$ cat config.mk
export PLATFORM = asap7
export DESIGN_NAME = secure_writeback
export DESIGN_NICKNAME = d
export VERILOG_FILES = /design/src/rtl/secure_wb_pkg.sv /design/src/rtl/wb_lock_fsm.sv /design/src/rtl/secure_writeback.sv
export SDC_FILE = /design/constraint.sdc
export NUM_CORES = 1
export LEC_CHECK = 0
export ABC_AREA = 1
export BUFFER_PORTS_ARGS = -buffer_cell BUFx4_ASAP7_75t_R
export CORE_ASPECT_RATIO = 1.5
export CORE_MARGIN = 2
export CORE_UTILIZATION = 49
export CORNER = TC
export CTS_BUF_LIST = BUFx4_ASAP7_75t_R BUFx8_ASAP7_75t_R
export DETAILED_ROUTE_END_ITERATION = 16
export PLACE_DENSITY = 0.85
export SLEW_MARGIN = 20
export SYNTH_ARGS = -nofsm -noshare
export SYNTH_HDL_FRONTEND = slang
export SYNTH_SLANG_ARGS = --single-unit
$ cat constraint.sdc
# times in ps, capacitances in fF
create_clock -name clk -period 260 [get_ports clk]
set_input_delay 39 -clock clk [delete_from_list [all_inputs] [get_ports clk]]
set_output_delay 39 -clock clk [all_outputs]
set_load 2 [all_outputs]
$ cat src/rtl/secure_wb_pkg.sv
// rtl/secure_wb_pkg.sv - shared types and default constants for the secure writeback stage
package secure_wb_pkg;

    typedef enum logic [1:0] {
        LOCKED   = 2'd0,
        UNLOCKED = 2'd1,
        LOCKOUT  = 2'd2
    } lock_state_e;

    localparam logic [9:0] DEF_PROT_BASE      = 10'h3C0;
    localparam int         DEF_UNLOCK_CYCLES  = 64;
    localparam int         DEF_LOCKOUT_CYCLES = 256;
    localparam int         DEF_MAX_BAD        = 3;

    localparam logic SRC_ALU = 1'b0;
    localparam logic SRC_MEM = 1'b1;

endpackage

$ cat src/rtl/wb_lock_fsm.sv
// rtl/wb_lock_fsm.sv - key-gated lock state machine with unlock window and lockout timers
module wb_lock_fsm
    import secure_wb_pkg::*;
#(
    parameter int KEY_W          = 16,
    parameter int UNLOCK_CYCLES  = DEF_UNLOCK_CYCLES,
    parameter int LOCKOUT_CYCLES = DEF_LOCKOUT_CYCLES,
    parameter int MAX_BAD        = DEF_MAX_BAD
) (
    input  logic             clk,
    input  logic             rst,
    input  logic             unlock_req,
    input  logic [KEY_W-1:0] unlock_key,
    input  logic             lock_req,
    input  logic [KEY_W-1:0] key_access,
    output logic             locked
);

    // One timer serves both the unlock window and the lockout period.
    localparam int TMR_MAX = (UNLOCK_CYCLES > LOCKOUT_CYCLES) ? UNLOCK_CYCLES : LOCKOUT_CYCLES;
    localparam int TMR_W   = $clog2(TMR_MAX);
    localparam int BAD_W   = $clog2(MAX_BAD + 1);

    localparam logic [TMR_W-1:0] UNLOCK_LOAD  = TMR_W'(UNLOCK_CYCLES - 1);
    localparam logic [TMR_W-1:0] LOCKOUT_LOAD = TMR_W'(LOCKOUT_CYCLES - 1);
    localparam logic [BAD_W-1:0] BAD_LIMIT    = BAD_W'(MAX_BAD);

    lock_state_e      state_q, state_d;
    logic [TMR_W-1:0] timer_q, timer_d;
    logic [BAD_W-1:0] bad_q,   bad_d;
    logic             key_ok;
    logic [BAD_W-1:0] bad_inc;

    assign key_ok  = (unlock_key == key_access);
    assign bad_inc = bad_q + BAD_W'(1);
    assign locked  = (state_q != UNLOCKED);

    // Next-state: relock has top priority, then per-state key handling and timer countdown.
    always_comb begin
        state_d = state_q;
        timer_d = timer_q;
        bad_d   = bad_q;
        if (lock_req) begin
            state_d = LOCKED;
            timer_d = '0;
        end else begin
            case (state_q)
                LOCKED: begin
                    if (unlock_req) begin
                        if (key_ok) begin
                            state_d = UNLOCKED;
                            timer_d = UNLOCK_LOAD;
                            bad_d   = '0;
                        end else if (bad_inc == BAD_LIMIT) begin
                            state_d = LOCKOUT;
                            timer_d = LOCKOUT_LOAD;
                            bad_d   = '0;
                        end else begin
                            bad_d   = bad_inc;
                        end
                    end
                end
                UNLOCKED: begin
                    if (unlock_req && key_ok) begin
                        timer_d = UNLOCK_LOAD;
                    end else if (unlock_req) begin
                        state_d = LOCKED;
                        timer_d = '0;
                        bad_d   = BAD_W'(1);
                    end else if (timer_q == '0) begin
                        state_d = LOCKED;
                    end else begin
                        timer_d = timer_q - TMR_W'(1);
                    end
                end
                LOCKOUT: begin
                    if (timer_q == '0) begin
                        state_d = LOCKED;
                    end else begin
                        timer_d = timer_q - TMR_W'(1);
                    end
                end
                default: begin
                    state_d = LOCKED;
                    timer_d = '0;
                    bad_d   = '0;
                end
            endcase
        end
    end

    // State, timer and wrong-key count registers.
    always_ff @(posedge clk) begin
        if (rst) begin
            state_q <= LOCKED;
            timer_q <= '0;
            bad_q   <= '0;
        end else begin
            state_q <= state_d;
            timer_q <= timer_d;
            bad_q   <= bad_d;
        end
    end

endmodule

$ cat src/rtl/secure_writeback.sv
// rtl/secure_writeback.sv - round-robin writeback port with protected window; audit outputs under SECURE_WB_AUDIT_EN
module secure_writeback
    import secure_wb_pkg::*;
#(
    parameter int                ADDR_W         = 10,
    parameter int                DATA_W         = 32,
    parameter int                KEY_W          = 16,
    parameter logic [ADDR_W-1:0] PROT_BASE      = ADDR_W'(DEF_PROT_BASE),
    parameter int                UNLOCK_CYCLES  = DEF_UNLOCK_CYCLES,
    parameter int                MAX_BAD        = DEF_MAX_BAD,
    parameter int                LOCKOUT_CYCLES = DEF_LOCKOUT_CYCLES,
    parameter int                VCNT_W         = 8
) (
    input  logic              clk,
    input  logic              rst,
    input  logic              alu_valid,
    output logic              alu_ready,
    input  logic [ADDR_W-1:0] alu_addr,
    input  logic [DATA_W-1:0] alu_data,
    input  logic              mem_valid,
    output logic              mem_ready,
    input  logic [ADDR_W-1:0] mem_addr,
    input  logic [DATA_W-1:0] mem_data,
    input  logic              unlock_req,
    input  logic [KEY_W-1:0]  unlock_key,
    input  logic              lock_req,
    input  logic [KEY_W-1:0]  key_access,
    output logic              wb_valid,
    output logic [ADDR_W-1:0] wb_addr,
    output logic [DATA_W-1:0] wb_data,
    output logic              locked,
    output logic              viol_pulse,
    output logic [VCNT_W-1:0] viol_count
`ifdef SECURE_WB_AUDIT_EN
    ,
    output logic [ADDR_W-1:0] viol_addr,
    output logic              viol_src
`endif
);

    logic              rr_q, rr_d;
    logic              grant_alu, grant_mem, accept, drop;
    logic [ADDR_W-1:0] sel_addr;
    logic [DATA_W-1:0] sel_data;

    logic              wb_valid_q,   wb_valid_d;
    logic [ADDR_W-1:0] wb_addr_q,    wb_addr_d;
    logic [DATA_W-1:0] wb_data_q,    wb_data_d;
    logic              viol_pulse_q, viol_pulse_d;
    logic [VCNT_W-1:0] viol_count_q, viol_count_d;

    wb_lock_fsm #(
        .KEY_W          (KEY_W),
        .UNLOCK_CYCLES  (UNLOCK_CYCLES),
        .LOCKOUT_CYCLES (LOCKOUT_CYCLES),
        .MAX_BAD        (MAX_BAD)
    ) u_lock_fsm (
        .clk        (clk),
        .rst        (rst),
        .unlock_req (unlock_req),
        .unlock_key (unlock_key),
        .lock_req   (lock_req),
        .key_access (key_access),
        .locked     (locked)
    );

    // Arbitration: a lone requester always wins; on contention rr picks, then flips to the loser.
    always_comb begin
        grant_alu = alu_valid && (!mem_valid || (rr_q == SRC_ALU));
        grant_mem = mem_valid && (!alu_valid || (rr_q == SRC_MEM));
        rr_d      = rr_q;
        if (alu_valid && mem_valid) begin
            rr_d = grant_alu ? SRC_MEM : SRC_ALU;
        end
        sel_addr  = grant_mem ? mem_addr : alu_addr;
        sel_data  = grant_mem ? mem_data : alu_data;
        accept    = grant_alu || grant_mem;
        drop      = accept && locked && (sel_addr >= PROT_BASE);
    end

    assign alu_ready = grant_alu;
    assign mem_ready = grant_mem;

    // Write port and violation bookkeeping; dropped writes still complete the handshake.
    always_comb begin
        wb_valid_d   = accept && !drop;
        wb_addr_d    = wb_addr_q;
        wb_data_d    = wb_data_q;
        viol_pulse_d = drop;
        viol_count_d = viol_count_q;
        if (wb_valid_d) begin
            wb_addr_d = sel_addr;
            wb_data_d = sel_data;
        end
        if (drop && (viol_count_q != '1)) begin
            viol_count_d = viol_count_q + VCNT_W'(1);
        end
    end

    // Arbiter pointer and registered write port.
    always_ff @(posedge clk) begin
        if (rst) begin
            rr_q         <= SRC_ALU;
            wb_valid_q   <= 1'b0;
            wb_addr_q    <= '0;
            wb_data_q    <= '0;
            viol_pulse_q <= 1'b0;
            viol_count_q <= '0;
        end else begin
            rr_q         <= rr_d;
            wb_valid_q   <= wb_valid_d;
            wb_addr_q    <= wb_addr_d;
            wb_data_q    <= wb_data_d;
            viol_pulse_q <= viol_pulse_d;
            viol_count_q <= viol_count_d;
        end
    end

    assign wb_valid   = wb_valid_q;
    assign wb_addr    = wb_addr_q;
    assign wb_data    = wb_data_q;
    assign viol_pulse = viol_pulse_q;
    assign viol_count = viol_count_q;

`ifdef SECURE_WB_AUDIT_EN
    logic [ADDR_W-1:0] viol_addr_q, viol_addr_d;
    logic              viol_src_q,  viol_src_d;

    // Capture the origin of the most recent dropped write.
    always_comb begin
        viol_addr_d = viol_addr_q;
        viol_src_d  = viol_src_q;
        if (drop) begin
            viol_addr_d = sel_addr;
            viol_src_d  = grant_mem ? SRC_MEM : SRC_ALU;
        end
    end

    // Audit registers.
    always_ff @(posedge clk) begin
        if (rst) begin
            viol_addr_q <= '0;
            viol_src_q  <= 1'b0;
        end else begin
            viol_addr_q <= viol_addr_d;
            viol_src_q  <= viol_src_d;
        end
    end

    assign viol_addr = viol_addr_q;
    assign viol_src  = viol_src_q;
`endif

endmodule

; ---- Yosys cells after proc, flatten, opt, wreduce, memory -nomap -nowiden
; Index checks and enable logic that the tools add are counted.
; Widths: inputs -> output; s select.
[word_totals]
wordCells = 69
inputBits = 122
regBits = 65
output_inout_bits = 55
[op_classes]
reduce_logical = 20
add_sub_neg = 3
eq_ne = 10
n_mux = 23
order_cmp = 1
bitwise = 3
[op_table]
columns = op, n
row1 = $mux 8, 6
row2 = $mux 32, 1
row3 = $pmux 8 s3, 1
row4 = $mux 2, 11
row5 = $eq 16x16->1, 1
row6 = $pmux 2 s3, 2
row7 = $ge 10x10->1 const B, 1
row8 = $mux 10, 1
row9 = $add 8x1->8 const B, 1
row10 = $logic_and 1x1->1, 8
row11 = $logic_not 8->1, 1
row12 = $ne 8x8->1 const B, 1
row13 = $sub 8x1->8 const B, 1
row14 = $ne 2x2->1 const B, 3
row15 = $reduce_and 5->1, 1
row16 = $eq 2x2->1 const B, 2
row17 = $logic_not 1->1, 3
row18 = $logic_or 1x1->1, 3
row19 = $ne 3x1->1 const B, 1
row20 = $not 1->1, 3
row21 = $reduce_and 3->1, 1
row22 = $add 2x1->2 const B, 1
row23 = $eq 2x1->1 const B, 1
row24 = $logic_not 2->1, 1
row25 = other kinds (4), 4

; ---- Longest topological paths before layout
; Gate-level depths: netlist of run 1.
[depth]
word_depth = 8
depth_mapped = 11
mapped_depth_nobuf = 10

; ---- Cells and area by module
; From an unflattened synthesis of run 1, not the netlist that was laid out.
[unflattened]
hier_cells = 580
hier_area_um2 = 68.045
[by_module_without_submodules]
columns = module, area_per_inst_um2, cells_per_inst, instances
row1 = secure_writeback, 48.668, 425, 1
row2 = wb_lock_fsm, 19.377, 155, 1

; ---- Worst setup path after synthesis of run 1
; No wires, ideal clock.
[synth_timing]
path_kind = register to register
start = register viol_count_q[0], in the netlist viol_count[0]
end = register viol_count_q[0], in the netlist viol_count[0]
path_slack_ps = -20.0
path_stages_with_launch = 9
t_arrival_ps = 258.5
cell_sequence = DFFHQNx1 -> NOR2x1 -> NAND2x1 -> OR2x2 -> OR4x1 -> BUFx2 -> INVx2 -> OAI21x1 -> AOI21x1
[synth_via]
elab_chain_len = 2
word_cells_on_any_way = 3
cone_classes = 1 x add/sub / 1 x eq/ne / 1 x reduce/logical
[synth_lines]
columns = element, line_no
row1 = start: declaration, secure_writeback.sv:50  ; logic [VCNT_W-1:0] viol_count_q, viol_count_d;
row2 = start signal: assignment, secure_writeback.sv:115  ; viol_count_q <= viol_count_d;
row3 = branches (longest 2 deep; another with $add 8x1->8), --
; Parallel ways; which one is timed is not known.
; A chain may end at the register's enable or synchronous reset.

; ---- Worst setup path after layout of run 1
[layout_timing]
start = register rr_q
end = register wb_addr_q[7], in the netlist wb_addr[7]
[layout_via]
elab_chain_len = 8
word_cells_on_any_way = 12
cone_classes = 1 x order compare / 1 x mux / 1 x bitwise / 9 x reduce/logical
[layout_lines]
columns = element, line_no
row1 = start: declaration, secure_writeback.sv:41  ; logic rr_q, rr_d;
row2 = start signal: assignment, secure_writeback.sv:110  ; rr_q <= rr_d;
row3 = branches (longest 8 deep; another with $ge 10x10->1), --
row4 = end signal: assignment, secure_writeback.sv:112  ; wb_addr_q <= wb_addr_d;
row5 = end: declaration, secure_writeback.sv:47  ; logic [ADDR_W-1:0] wb_addr_q, wb_addr_d;
; Parallel ways; which one is timed is not known.

==> results.md, run 1 <==
* Core Region at 142.5 µm²
* Post-Syn Area at 71.53 µm²
* Tightest Pin Transition at 86.84 ps
* Total power at 882.2 µW
* Critical path required time at 311 ps
* Most used DFF post-synth: DFFHQNx1
* Most frequent cells after synthesis: 82 x INVx1, 65 x DFFHQNx1, 63 x OAI21x1
* Failing checks: negative setup slack
* Seq/Total Area, Yosys at 26.50%
* Hold_sp: rst
* Area grow syn2layout at 38.91%
* DRT iter0 DRCs at 85
* Die Width at 13.87 µm
* Tcrit/Tclk final at 109.7%
* Gate Count Post-Synth at 581
* Syn Nets at 703
* Max Buffers Root-to-Sink at 2
* F_max at 3505 MHz
* CTS HTree Levels at 3
* Synthesis-stage register bit count at 65
* Area of placed instances at 93.41 µm²
* CP Cell Sequence: AND2x2 > NOR2x2 > NAND2x1 > NAND2x2 > NAND3x1 > OAI21x1 > BUFx6f > BUFx4 > OAI21x1 > NOR2x1
* Crit-path slowest cell: DFFHQNx1
* DIE AREA at 260.6 µm²
* Vias in the first global route at 5447
* Post-route design area at 99.36 µm²
* Worst Setup SP: rr_q$_SDFFE_PP0P_
* Ant. Diodes at 0
* Critical Path Start Type: flop
* Avg WL per Cell at 1.995 µm
* Post-Syn Area per Cell at 0.1231 µm²
* CTS Root Cell: BUFx4
* Max VDD drop at 4.013 mV
* Hold buffer count at cts at 0
* Synth top area share at 26.50%
* Min-Delay Path Depth at 2
* RSZ-0062 raised after global routing: true
* Num ports at 177
* Cell mode on critical path: OAI21x1
* Worst reg2reg startpoint: rr_q$_SDFFE_PP0P_
* Final nets at 923
* Power density cells at 8879 nW/µm²
* Setup Skew at 4.272 ps
* Max Cap Viol at 0
* Crit path max fanout at 5
* CP endpoint kind: flop
* Setup ws final at -25.30 ps
* GPL Wtd Cong at 0.5571
* FF-to-FF path depth at 10
* First-pass GRT wire length at 2.728 mm
* Final setup fails at 52
* Port Buffers at 176
* CTS tree: done
* Initial DRT Pass Iterations at 3
* Congestion Overflow GR at 0
* Clock Pin Slew Worst Setup and Hold Paths at 21 ps
* Crit path depth at 10
* Chip Height at 18.80 µm
* Hold crit path type: in2reg
* Layout cell share with drive strength beyond 1 at 51.93%
* DRT Wirelength at 1.821 mm
* WP buf/inv at 2
* Pre-CTS setup slack at -45.51 ps
* Routed vias/inst at 5.978
* Largest net degree at the start of global routing at 30
* Number of buffers created by CTS at 9
* Setup Crit Path Kind: reg2reg
* Worst path max stage delay at 59 ps
* Library cells used by synthesis at 30
* Site Rows at 54
* Fin. Hold Viols at 0
* Starting Density at 50.19%
* Relative slew slack at 72.86%
* Data arrival, critical path at 337 ps
* Pleak at 0.09694 µW
* Status: finished with violations
* DP HPWL at 1.440 mm
* Synth warn at 1
* Clock Latency Late Sink at 62 ps
* Clock sinks at 65
* Crit path time final at 285.3 ps
* Final Max Slew Viols at 0
* DRC viols at 0
* DRT antenna net count at 0
* Count leader, synth: INVx1
* Cell family with most CP delay: simple AND/OR/NAND/NOR gates
* Vias at 5458
* Async set-reset flop share out of synthesis at 0%
* Tot GR Track Use at 8.142%
* Synth area leaders: DFFHQNx1 26%, OAI21x1 10%, NOR2x1 7.2%
* Area leader, netlist: DFFHQNx1
==> worst paths after layout <==
check                          endpoint  slack, ps
max             wb_addr[7]$_SDFFE_PP0P_        -25
max reg2reg     wb_addr[7]$_SDFFE_PP0P_        -25
min          viol_count[0]$_SDFFE_PP0P_         10
min reg2reg     wb_addr[9]$_SDFFE_PP0P_         54
==> cells by family after synthesis <==
| logic type | count (synthesis) | share of synthesized area, % |
|---|---|---|
| AND/OR/NAND/NOR | 239 | 35.55 |
| flip-flops | 65 | 26.50 |
| AO/OA/AOI/OAI | 132 | 20.02 |
| XOR/XNOR | 35 | 7.848 |
| buffers and inverters | 110 | 10.09 |
==> per-stage QoR <==
step | setup TNS, ps | instances | hold WS [ps] | util (%)
after floorplan | -727.4 | 581 | 51.38 | -
after global placement | -1474 | 877 | 53.86 | 65.55
after detailed placement | -1762 | 877 | 54.43 | 65.55
after CTS | -954.1 | 902 | 8.350 | 68.29
after global routing | -1485 | 913 | 7.336 | 69.73
final | -887.2 | 913 | 10.43 | 69.73
==> sequential cells by signal, indices dropped and copies added (netlist names) <==
| register | cells |
|---|---|
| wb_addr | 10 |
| u_lock_fsm.state_q | 2 |
| u_lock_fsm.timer_q | 8 |
| u_lock_fsm.bad_q | 2 |
| wb_valid | 1 |
| viol_pulse | 1 |
| viol_count | 8 |
| rr_q | 1 |
| wb_data | 32 |
==> timing repair <==
action | 4_1_cts | 5_1_grt
hold endpoints to repair | 0 | 0
setup buffers | 5 | 6
pin swaps | 13 | 21
endpoints found under the setup margin | 52 | 63
gates resized for setup | 22 | 16
gates cloned | 5 | 6
==> area by class of cell <==
cell class | instances | area (µm²)
Multi-Input combinational cell | 406 | 45.97
Sequential cell | 65 | 18.95
Fill cell | 664 | 43.14
Timing Repair Buffer | 235 | 25.78
Tap cell | 108 | 3.149
Clock buffer | 13 | 1.545
Clock inverter | 2 | 0.1458
Inverter | 84 | 3.820
==> where the power goes <==
part,switching [µW],internal (µW)
Clock,103,110
Sequential,13.7,319
Combinational,145,192
Total,261,621
==> layout by cell type (no fill, tap or decap) <==
| cell type | n |
|---|---|
| AND3x1 | 6 |
| INVx4 | 1 |
| NOR3x2 | 1 |
| BUFx24 | 1 |
| BUFx8 | 3 |
| NAND3x1 | 10 |
| OAI22x1 | 1 |
| AOI22x1 | 2 |
| NOR2x2 | 32 |
| INVx2 | 3 |
| NAND2x2 | 8 |
| NAND2x1 | 35 |
| AND2x2 | 52 |
| NOR3x1 | 1 |
| AND4x1 | 1 |
| OAI21x1 | 63 |
| BUFx12f | 5 |
| AO21x1 | 43 |
| OR3x1 | 2 |
| OR4x1 | 1 |
| XOR2x2 | 25 |
| AND2x4 | 30 |
| AOI21x1 | 19 |
| BUFx16f | 3 |
| AO21x2 | 1 |
| XNOR2x2 | 10 |
| INVx3 | 4 |
| BUFx3 | 36 |
| DFFHQNx1 | 65 |
| NOR2x1 | 58 |
| AOI211x1 | 2 |
| OA211x2 | 1 |
| BUFx6f | 12 |
| BUFx4 | 188 |
| OR2x2 | 2 |
| INVx1 | 78 |
==> per-layer routing <==
layer / vias up / share of wire (%) / track usage, % / wire length [µm]
M3: 298 / 49 / 16.77 / 890
M4: 76 / 11 / 4.271 / 194
M7: - / 0 / 0 / 0
M6: 0 / 0 / 0 / 0
M1: 2236 / - / - / -
M2: 2848 / 35 / 15.52 / 630
M5: 0 / 5.8 / 3.235 / 105
Power figures use the tool's default switching activity.
==> run 2, diff against run 1 <==
CORE_MARGIN = 1   (was 2)
==> results.md, run 2 (synthesis results as in run 1) <==
* RSZ-0062 raised after global routing: true
* Ant. Diodes at 0 (unchanged)
* Crit path max fanout at 10 (+5)
* Setup Crit Path Kind: reg2reg
* RR Endpoint: wb_data[19]$_SDFFE_PP0P_
* DRC viols at 0 (unchanged)
* Clock Pin Slew Worst Setup and Hold Paths at 25 ps (+4 ps)
* Max Cap Viol at 0 (unchanged)
* CP endpoint kind: flop
* Tot GR Track Use at 9.503% (+1.4 points)
* Critical Path Start Type: flop
* Top routing layer in use: M5
* Clock Latency Late Sink at 63 ps (about the same)
* Routed length on M2 at 509 µm (-19%)
* Congestion Overflow GR at 0 (unchanged)
* Area grow syn2layout at 35.85%
* DP HPWL at 1.236 mm (-14%)
* Critical path required time at 313 ps (+2 ps)
* Failing checks: negative setup slack
* Max VDD drop at 3.388 mV (-16%)
* FF-to-FF setup slack at -33 ps (-8 ps)
* Filler Cell Count at 742 (+12%)
* Port Buffers at 176 (unchanged)
* Core Region at 143.3 µm² (+0.55%)
* Routed vias/inst at 5.804 (-2.9%)
* Final setup fails at 52 (unchanged)
* Max Buffers Root-to-Sink at 2 (unchanged)
* Tightest Pin Transition at 89.16 ps (+2.322 ps)
* Crit path time final at 292.9 ps (+7.633 ps)
* FF-to-FF path depth at 10 (unchanged)
* Sequential standard cell area at 18.95 µm² (unchanged)
* First-pass GRT wire length at 2.454 mm (-10%)
* Flip-flop count of the largest register after layout at 32 (unchanged)
* Final hold slack at 13.13 ps (+2.699 ps)
* Starting Density at 49.92% (-0.28 points)
* Status: finished with violations
* Pleak at 0.09308 µW (-4.0%)
* Power density cells at 8815 nW/µm² (-0.72%)
* Final setup TNS at -1310 ps (-422.7 ps)
* Chip Height at 16.80 µm (-11%)
* Vias at 5224 (-4.3%)
* M3 wire len at 792 µm (-11%)
* Number of buffers created by CTS at 9 (unchanged)
* CTS Root Cell: BUFx4
* Total power at 856.6 µW (-2.9%)
* Pre-CTS setup slack at -55.05 ps (-9.542 ps)
* DRT iter0 DRCs at 74 (-13%)
* CTS tree: done
* Fin. Hold Viols at 0 (unchanged)
* Relative slew slack at 72.14% (-0.73 points)
* Min-Delay Path Depth at 3 (+1)
* Vias in the first global route at 5622 (+3.2%)
* Area of the multi-input gates at 46.20 µm² (+0.51%)
* Data arrival, critical path at 346 ps (+10 ps)
* Largest net degree at the start of global routing at 40 (+33%)
* Tcrit/Tclk final at 112.7% (+2.9 points)
* Hold_sp: rst
* Worst reg2reg startpoint: rr_q$_SDFFE_PP0P_
* Most frequent cells in the layout: 184 x BUFx4, 78 x INVx1, 65 x DFFHQNx1
* Final nets at 909 (-1.5%)
* Setup ws final at -32.93 ps (-7.633 ps)
* Avg WL per Cell at 1.720 µm (-14%)
* DIE AREA at 199.3 µm² (-24%)
* Num ports at 177 (unchanged)
* Site Rows at 54 (unchanged)
* Initial DRT Pass Iterations at 3 (unchanged)
* Die Width at 11.87 µm (-14%)
* Hold EP: u_lock_fsm.bad_q[1]$_SDFFE_PP0P_
* DRT Wirelength at 1.548 mm (-15%)
* Hold crit path type: in2reg
* Clock sinks at 65 (unchanged)
* Routed wl M4 at 144 µm (-26%)
* Setup Skew at 4.596 ps (+0.3236 ps)
* F_max at 3414 MHz (-2.6%)
* GPL Wtd Cong at 0.5343 (-4.1%)
* DRT antenna net count at 0 (unchanged)
* Area of placed instances at 93.04 µm² (-0.41%)
* CTS HTree Levels at 3 (unchanged)
* Layout cell share with drive strength beyond 1 at 50.63% (-1.3 points)
* Post-route design area at 97.18 µm² (-2.2%)
* Final Max Slew Viols at 0 (unchanged)
* Commonest non-fill, non-tap cell in the layout: BUFx4
## run 2: cell count changes in the layout (fill, tap and decap cells not counted), sizes merged
cell / previous run / this run
BUF: 248 / 230
INV: 86 / 91
## run 2: where the power goes
| group | total, µW | switching [µW] | internal [µW] |
|---|---|---|---|
| Clock | 201 | 125 | 76.9 |
| Combinational | 322 | 139 | 183 |
| Sequential | 333 | 14.4 | 319 |
## run 2: layer usage
metal / GRT usage, % / vias to the layer above
M7: 0 / -
M6: 0 / 0
M5: 4.581 / 0
M4: 2.606 / 96
M3: 20.43 / 264
M2: 18.48 / 2655
M1: - / 2209
## run 2: per-stage QoR
stage               instances  util, %
floorplan                 581        -
global placement          874    64.93
detailed placement        874    64.93
CTS                       897    67.18
global route              900    67.82
finish                    900    67.82
## run 2: worst max path at each step
stage | from | endpoint | slack (ps) | cells after the start
floorplan | rr_q$_SDFFE_PP0P_ | wb_data[0]$_SDFFE_PP0P_ | -19 | 10
global placement | mem_valid | wb_data[15]$_SDFFE_PP0P_ | -45 | 10
detailed placement | mem_valid | wb_data[14]$_SDFFE_PP0P_ | -55 | 10
CTS | rr_q$_SDFFE_PP0P_ | wb_addr[2]$_SDFFE_PP0P_ | -27 | 10
global route | rr_q$_SDFFE_PP0P_ | wb_data[25]$_SDFFE_PP0P_ | -44 | 10
finish | rr_q$_SDFFE_PP0P_ | wb_data[19]$_SDFFE_PP0P_ | -33 | 10
## run 2: timing repair
action	CTS	global route
endpoints found under the setup margin	56	53
hold buffers	1	0
cloned	2	2
hold endpoints to repair	2	0
pin swaps	16	24
setup buffers	4	4
gates resized for setup	19	9
## run 2: layout make-up
class,instances,area share [%]
clock buffer,9,0.9452
clock inverter,7,0.6902
inverter,84,3.916
multi-input combinational,406,47.55
sequential,65,19.50
tap,108,3.241
timing repair buffer,221,24.16
## run 2: critical path: stages (launching register included)
cell and delay [ps]:
DFFHQNx1 61, AND2x2 30, NOR2x2 22, NAND2x1 22
NAND2x1 16, NAND3x1 21, OAI21x1 14, BUFx6f 26
BUFx8 34, AND2x4 22, NOR2x2 9
